**config.mk**
```make
export PLATFORM = ihp-sg13g2
export DESIGN_NAME = gpu_circle_seq
export DESIGN_NICKNAME = d
export VERILOG_FILES = /design/src/rtl/gpu_circle_pkg.sv /design/src/rtl/gpu_circle_seq_pixel_clip.sv /design/src/rtl/gpu_circle_seq.sv
export SDC_FILE = /design/constraint.sdc
export NUM_CORES = 1
export LEC_CHECK = 0
export ABC_AREA = 1
export BUFFER_PORTS_ARGS = -buffer_cell sg13g2_buf_2
export CORE_ASPECT_RATIO = 1.25
export CORE_UTILIZATION = 55
export DETAILED_ROUTE_END_ITERATION = 6
export HOLD_SLACK_MARGIN = 0.1
export PLACE_DENSITY = 0.89
export SLEW_MARGIN = 40
export SYNTH_ARGS = -nofsm -noshare
export SYNTH_HDL_FRONTEND = slang
export SYNTH_SLANG_ARGS = --single-unit
```
**constraint.sdc**
```tcl
create_clock -name clk -period 4.05 [get_ports clk]
set_input_delay 0.405 -clock clk [delete_from_list [all_inputs] [get_ports clk]]
set_output_delay 0.405 -clock clk [all_outputs]
set_load 0.05 [all_outputs]
```
**src/rtl/gpu_circle_pkg.sv**
```systemverilog
// Shared definitions for the circle sequencer slice.
// Holds the default geometry and colour widths, the inter-octant gap length
// and the sequencer state encoding used by gpu_circle_seq.
package gpu_circle_pkg;

  localparam int CHANNEL_BITS   = 8;
  localparam int WIDTH_BITS     = 10;
  localparam int HEIGHT_BITS    = 9;
  localparam int SCREEN_W       = 320;
  localparam int SCREEN_H       = 240;
  localparam int COLOR_BITS     = 3 * CHANNEL_BITS;
  localparam int GAP_CYCLES_DEF = 2;
  localparam int PX_CNT_BITS    = 16;
  localparam int NUM_OCTANTS    = 8;

  typedef enum logic [2:0] {
    ST_IDLE   = 3'd0,
    ST_LAUNCH = 3'd1,
    ST_RUN    = 3'd2,
    ST_GAP    = 3'd3,
    ST_FIN    = 3'd4
  } seq_state_e;

endpackage

```
**src/rtl/gpu_circle_seq_pixel_clip.sv**
```systemverilog
// gpu_pixel_clip: registered capture / clip / write stage for rasterised pixels.
// A candidate presented on cand_valid_i appears one cycle later on the
// framebuffer port. Coordinates outside the screen suppress the write strobe;
// negative results of the rasteriser's subtraction arrive as large unsigned
// values and are rejected by the same compare.
//
// Ports:
//   clk, n_rst        clock, async active-low reset
//   cand_valid_i      candidate pixel this cycle
//   x_i, y_i          candidate coordinate
//   color_i           colour to write
//   px_we_o           one-cycle framebuffer write strobe
//   px_x_o, px_y_o    write address
//   px_color_o        write data
//   cnt_inc_o         pixel counter increment enable (one per write)
module gpu_pixel_clip
  import gpu_circle_pkg::*;
#(
  parameter int W_BITS   = WIDTH_BITS,
  parameter int H_BITS   = HEIGHT_BITS,
  parameter int SCR_W    = SCREEN_W,
  parameter int SCR_H    = SCREEN_H,
  parameter int COL_BITS = COLOR_BITS
) (
  input  logic                clk,
  input  logic                n_rst,
  input  logic                cand_valid_i,
  input  logic [W_BITS-1:0]   x_i,
  input  logic [H_BITS-1:0]   y_i,
  input  logic [COL_BITS-1:0] color_i,
  output logic                px_we_o,
  output logic [W_BITS-1:0]   px_x_o,
  output logic [H_BITS-1:0]   px_y_o,
  output logic [COL_BITS-1:0] px_color_o,
  output logic                cnt_inc_o
);

  // One extra bit so a screen size equal to 2**W_BITS still compares correctly.
  localparam logic [W_BITS:0] SCR_W_L = (W_BITS+1)'(SCR_W);
  localparam logic [H_BITS:0] SCR_H_L = (H_BITS+1)'(SCR_H);

  logic                in_screen;
  logic                px_we_q, px_we_d;
  logic [W_BITS-1:0]   px_x_q, px_x_d;
  logic [H_BITS-1:0]   px_y_q, px_y_d;
  logic [COL_BITS-1:0] px_color_q, px_color_d;

  assign in_screen = ({1'b0, x_i} < SCR_W_L) && ({1'b0, y_i} < SCR_H_L);

  always_comb begin
    px_we_d    = cand_valid_i && in_screen;
    px_x_d     = px_x_q;
    px_y_d     = px_y_q;
    px_color_d = px_color_q;
    if (cand_valid_i) begin
      px_x_d     = x_i;
      px_y_d     = y_i;
      px_color_d = color_i;
    end
  end

  always_ff @(posedge clk or negedge n_rst) begin
    if (!n_rst) begin
      px_we_q    <= 1'b0;
      px_x_q     <= '0;
      px_y_q     <= '0;
      px_color_q <= '0;
    end else begin
      px_we_q    <= px_we_d;
      px_x_q     <= px_x_d;
      px_y_q     <= px_y_d;
      px_color_q <= px_color_d;
    end
  end

  assign px_we_o    = px_we_q;
  assign px_x_o     = px_x_q;
  assign px_y_o     = px_y_q;
  assign px_color_o = px_color_q;
  assign cnt_inc_o  = px_we_q;

endmodule

```
**src/rtl/gpu_circle_seq.sv**
```systemverilog
// gpu_circle_seq: circle command sequencer around the octant rasteriser.
// Accepts one circle command, runs the rasteriser for octants 0..7 in order,
// writes every in-screen rasterised pixel to the framebuffer and pulses
// done_o after octant 7.
//
// State | meaning
// ------+---------------------------------------------------------------
// IDLE  | waiting for a command, cmd_ready high
// LAUNCH| oct_start high, waiting for the rasteriser to report busy
// RUN   | oct_start high, rasteriser producing pixels until oct_done
// GAP   | oct_start low for GAP_CYCLES so the next octant sees a rising edge
// FIN   | one-cycle done_o pulse, then back to IDLE
//
// Ports:
//   clk, n_rst                      clock, async active-low reset
//   cmd_valid/cmd_ready             command handshake (ready only in IDLE)
//   cmd_xc/cmd_yc/cmd_rad/cmd_color circle command fields
//   abort                           cancel the running circle, no done pulse
//   oct_xc/oct_yc/oct_rad/oct_sel   latched command and octant to rasteriser
//   oct_start                       rasteriser start level
//   oct_busy/oct_done/oct_x/oct_y   rasteriser status and pixel coordinate
//   px_we/px_x/px_y/px_color        framebuffer write port
//   busy_o/done_o                   circle in progress / completion pulse
//   px_count                        pixels written for current/last circle
module gpu_circle_seq
  import gpu_circle_pkg::*;
#(
  parameter int W_BITS     = WIDTH_BITS,
  parameter int H_BITS     = HEIGHT_BITS,
  parameter int SCR_W      = SCREEN_W,
  parameter int SCR_H      = SCREEN_H,
  parameter int COL_BITS   = COLOR_BITS,
  parameter int GAP_CYCLES = GAP_CYCLES_DEF,
  parameter int CNT_BITS   = PX_CNT_BITS
) (
  input  logic                clk,
  input  logic                n_rst,
  input  logic                cmd_valid,
  output logic                cmd_ready,
  input  logic [W_BITS-1:0]   cmd_xc,
  input  logic [H_BITS-1:0]   cmd_yc,
  input  logic [W_BITS-1:0]   cmd_rad,
  input  logic [COL_BITS-1:0] cmd_color,
  input  logic                abort,
  output logic [W_BITS-1:0]   oct_xc,
  output logic [H_BITS-1:0]   oct_yc,
  output logic [W_BITS-1:0]   oct_rad,
  output logic [2:0]          oct_sel,
  output logic                oct_start,
  input  logic                oct_busy,
  input  logic                oct_done,
  input  logic [W_BITS-1:0]   oct_x,
  input  logic [H_BITS-1:0]   oct_y,
  output logic                px_we,
  output logic [W_BITS-1:0]   px_x,
  output logic [H_BITS-1:0]   px_y,
  output logic [COL_BITS-1:0] px_color,
  output logic                busy_o,
  output logic                done_o,
  output logic [CNT_BITS-1:0] px_count
);

  localparam int GAP_W = (GAP_CYCLES > 1) ? $clog2(GAP_CYCLES) : 1;
  localparam logic [GAP_W-1:0] GAP_LOAD = GAP_W'(GAP_CYCLES - 1);

  seq_state_e          state_q, state_d;
  logic [GAP_W-1:0]    gap_cnt_q, gap_cnt_d;
  logic [2:0]          oct_sel_q, oct_sel_d;
  logic [W_BITS-1:0]   xc_q, xc_d;
  logic [H_BITS-1:0]   yc_q, yc_d;
  logic [W_BITS-1:0]   rad_q, rad_d;
  logic [COL_BITS-1:0] color_q, color_d;
  logic [CNT_BITS-1:0] px_count_q, px_count_d;

  logic accept;
  logic last_oct;
  logic octant_active;
  logic abort_act;
  logic gap_exit;
  logic cand_valid;
  logic cnt_inc;

  assign accept        = (state_q == ST_IDLE) && cmd_valid;
  assign last_oct      = (oct_sel_q == 3'(NUM_OCTANTS - 1));
  assign octant_active = (state_q == ST_LAUNCH) || (state_q == ST_RUN);
  assign abort_act     = abort && (state_q != ST_IDLE);
  assign gap_exit      = (state_q == ST_GAP) && (gap_cnt_q == '0);
  // A pixel sampled in the abort cycle is dropped.
  assign cand_valid    = octant_active && oct_busy && !abort;

  always_comb begin
    state_d = state_q;
    unique case (state_q)
      ST_IDLE: begin
        if (cmd_valid) state_d = ST_LAUNCH;
      end
      ST_LAUNCH: begin
        // A very short octant may report busy and done together.
        if (oct_busy) begin
          if (oct_done) state_d = last_oct ? ST_FIN : ST_GAP;
          else          state_d = ST_RUN;
        end
      end
      ST_RUN: begin
        if (oct_done) state_d = last_oct ? ST_FIN : ST_GAP;
      end
      ST_GAP: begin
        if (gap_cnt_q == '0) state_d = ST_LAUNCH;
      end
      ST_FIN: begin
        state_d = ST_IDLE;
      end
      default: begin
        state_d = ST_IDLE;
      end
    endcase
    if (abort_act) state_d = ST_IDLE;
  end

  always_comb begin
    gap_cnt_d = gap_cnt_q;
    if ((state_d == ST_GAP) && (state_q != ST_GAP)) begin
      gap_cnt_d = GAP_LOAD;
    end else if ((state_q == ST_GAP) && (gap_cnt_q != '0)) begin
      gap_cnt_d = gap_cnt_q - 1'b1;
    end
  end

  // Command fields and octant index only move outside LAUNCH/RUN, so the
  // rasteriser's combinational mapping is stable while oct_start is high.
  always_comb begin
    oct_sel_d  = oct_sel_q;
    xc_d       = xc_q;
    yc_d       = yc_q;
    rad_d      = rad_q;
    color_d    = color_q;
    px_count_d = px_count_q;
    if (accept) begin
      oct_sel_d  = 3'd0;
      xc_d       = cmd_xc;
      yc_d       = cmd_yc;
      rad_d      = cmd_rad;
      color_d    = cmd_color;
      px_count_d = '0;
    end else begin
      if (gap_exit && !abort) oct_sel_d = oct_sel_q + 3'd1;
      if (cnt_inc && !(&px_count_q)) px_count_d = px_count_q + 1'b1;
    end
  end

  always_ff @(posedge clk or negedge n_rst) begin
    if (!n_rst) begin
      state_q    <= ST_IDLE;
      gap_cnt_q  <= '0;
      oct_sel_q  <= 3'd0;
      xc_q       <= '0;
      yc_q       <= '0;
      rad_q      <= '0;
      color_q    <= '0;
      px_count_q <= '0;
    end else begin
      state_q    <= state_d;
      gap_cnt_q  <= gap_cnt_d;
      oct_sel_q  <= oct_sel_d;
      xc_q       <= xc_d;
      yc_q       <= yc_d;
      rad_q      <= rad_d;
      color_q    <= color_d;
      px_count_q <= px_count_d;
    end
  end

  gpu_pixel_clip #(
    .W_BITS   (W_BITS),
    .H_BITS   (H_BITS),
    .SCR_W    (SCR_W),
    .SCR_H    (SCR_H),
    .COL_BITS (COL_BITS)
  ) u_pixel_clip (
    .clk          (clk),
    .n_rst        (n_rst),
    .cand_valid_i (cand_valid),
    .x_i          (oct_x),
    .y_i          (oct_y),
    .color_i      (color_q),
    .px_we_o      (px_we),
    .px_x_o       (px_x),
    .px_y_o       (px_y),
    .px_color_o   (px_color),
    .cnt_inc_o    (cnt_inc)
  );

  assign cmd_ready = (state_q == ST_IDLE);
  assign oct_start = octant_active;
  assign busy_o    = octant_active || (state_q == ST_GAP);
  assign done_o    = (state_q == ST_FIN) && !abort;
  assign oct_xc    = xc_q;
  assign oct_yc    = yc_q;
  assign oct_rad   = rad_q;
  assign oct_sel   = oct_sel_q;
  assign px_count  = px_count_q;

endmodule

```
==> impl_metrics.ini <==
[synth]
syn-mean-instance-area_um2 = 20.4
synth_area_um2 = 9080
post_synth_num_cell_types = 24
ys_ff_latch = 120
synth_top_cells_by_count = 120 x dfrbpq_1, 58 x mux2_1, 57 x nor2_1, 50 x inv_1, 46 x a21oi_1
synth_most_common_cell = dfrbpq_1
syn_nets = 523
ys_seq_area_share_pct = 64.7
yosysWarnings = 1
synth_cells = 445
ys_top_cells_by_area = dfrbpq_1 65%, mux2_1 12%, a21oi_1 4.6%
ys.flop_type = dfrbpq_1
yosysTopAreaCell = dfrbpq_1
synth_top_cell_area_share_pct = 64.7

[run_status]
status = finished with violations
violations = fanout limit

[worst_setup_path]
worstSetupPathType = reg2reg
cp-start-kind = register
cp_max_fo = 7
cp-end-kind = register
worstPathArrival_ps = 2200
cp.required_ps = 4290

[timing]
fin_crit_sh_pct = 48.4
setup_viol = 0
drv_fanout = 1
period_minus_slack_ps = 1960
rsz0062_at_grt = false
slew_headroom_pct = 77.1
hold_violations = 0
tns_ps = 0
worstMarginPinSlew_ps = 575
fin_skew_ps = 5.46
final_max_slew_viol_count = 0
fmax_mhz = 510

[clock_tree]
cts_buffers = 49
cts_sinks = 120
worstSkewPairLatency_ps = 360
post_cts_resized = 0
htree_levels = 5
postCtsHoldBufs = 0
cts-root-buf = buf_8
cts_tree = done
cts.clk_slew.worst_paths_ps = 20
postCtsSetupBuffers = 0
clockBufferDepth = 3

[route]
via_per_inst = 5.80
wl_metal3_um = 7360
highest_layer = Metal4
wirelength_metal2_um = 12100
wl_metal4_um = 708
wl_um = 20200
route.detailed.drc = 0
dr.pass1.iters = 6
drt_iter0_drc = 172
antenna_left = 0
vias = 4058
wl_per_cell_um = 28.9

[floorplan]
ios = 174
row_count = 37
initial_core_util_pct = 56.9
core-area_um2 = 16000
die-width_um = 150
tap_cells = 0
die-area_um2 = 26800
die_y_um = 179

[grt]
grt_max_degree = 17
grt_pass1_vias = 4202
grt_pass1_wl_um = 30100
grt.overflow.total = 0
track_usage_pct = 10.2
grt_antenna_before_repair = 0

[worst_hold_path]
hp-class = in2reg

[finish]
antenna_cells = 0
drive_gt1_share_pct = 32.7
nets = 772
finalNonFillerCells = 700
area_growth_pct = 35.7
final_area_um2 = 12300
fillers = 644

[pwr]
cellPowerDensity_nw_per_um2 = 453
ir_drop_mv = 11.2
p_total_mw = 5.58
p_leak_nw = 338

[placement]
dp_hpwl_um = 15500
dp.cells = 643
gp_congestion = 0.548
placed_area_um2 = 10800
port_buffers = 173

[run]
max_cap_violations = 0
-- registers in the layout, summed over array words and instances (netlist names) --
signal	flops
color_q	24
u_pixel_clip.px_color_o	24
px_count	16
oct_rad	10
oct_xc	10
u_pixel_clip.px_x_o	10
oct_yc	9
u_pixel_clip.px_y_o	9
oct_sel	3
state_q	3
gap_cnt_q	1
u_pixel_clip.cnt_inc_o	1
-- power by group --
part           switching, mW  internal (mW)
Clock                  0.453           1.17
Combinational           1.03          0.502
Sequential             0.165           2.26
-- worst max-delay path, stage by stage, from the launching register on --
cell	delay, ps
dfrbpq_1	240
nand2_2	110
nor3_2	140
nand4_1	210
nor3_2	120
nand4_1	190
nor3_2	160
nand3_1	170
nand2_2	120
buf_1	180
nand2_2	90
nand2_1	50
nand2_1	50
-- cell families after synthesis --
family	count (synthesis)	synth area share, %
multiplexers	58	11.6
XOR/XNOR	2	0.320
buffers and inverters	70	5.21
flip-flops	120	64.7
AND/OR/NAND/NOR	144	13.1
AO/OA/AOI/OAI	51	5.09
-- per-layer routing --
layer,GRT usage [%],vias to the layer above
Metal1,-,2077
Metal2,29.2,1897
Metal3,13.0,84
Metal4,0.272,0
Metal5,0,-
-- final cells by class --
class | count | area (um2) | area share (%)
clock inverters | 8 | 43.5 | 0.353
multi-input cells | 255 | 2730 | 22.2
repair buffers | 218 | 1900 | 15.4
flip-flops and latches | 120 | 5880 | 47.7
inverters | 50 | 272 | 2.21
clock buffers | 49 | 1500 | 12.2
-- metrics by stage --
step                      setup WS [ps]  hold slack (ps)  utilization (%)
after floorplan                    2310              269                -
after global placement             2180              275             67.5
after detailed placement           2130              281             67.5
after CTS                          2100              185             77.2
after global routing               1900              166             77.2
final                              2090              200             77.2
-- cell usage in the layout (no fill, tap or decap), drive strengths merged --
cell	n
buf	267
dfrbpq	120
inv	58
mux2	58
nor2	57
a21oi	46
nand2	40
nand3	15
nor3	15
nand4	7
o21ai	5
nor2b	3
nor4	2
nand3b	1
and2	1
and3	1
or2	1
xnor2	1
xor2	1
nand2b	1
-- final timing paths --
path	start	slack (ps)	cells past startpoint	end
max in group asynchronous	n_rst	2820	5	color_q[11]
hold reg to reg	color_q[2]	290	2	u_pixel_clip.px_color_o[2]
hold / removal	oct_x[9]	200	2	u_pixel_clip.cnt_inc_o
min in group asynchronous	n_rst	280	1	oct_rad[7]
setup reg to reg	px_count[0]	2090	12	px_count[11]
setup / recovery	px_count[0]	2090	12	px_count[11]
No activity file was read; power rests on OpenSTA's default activity.
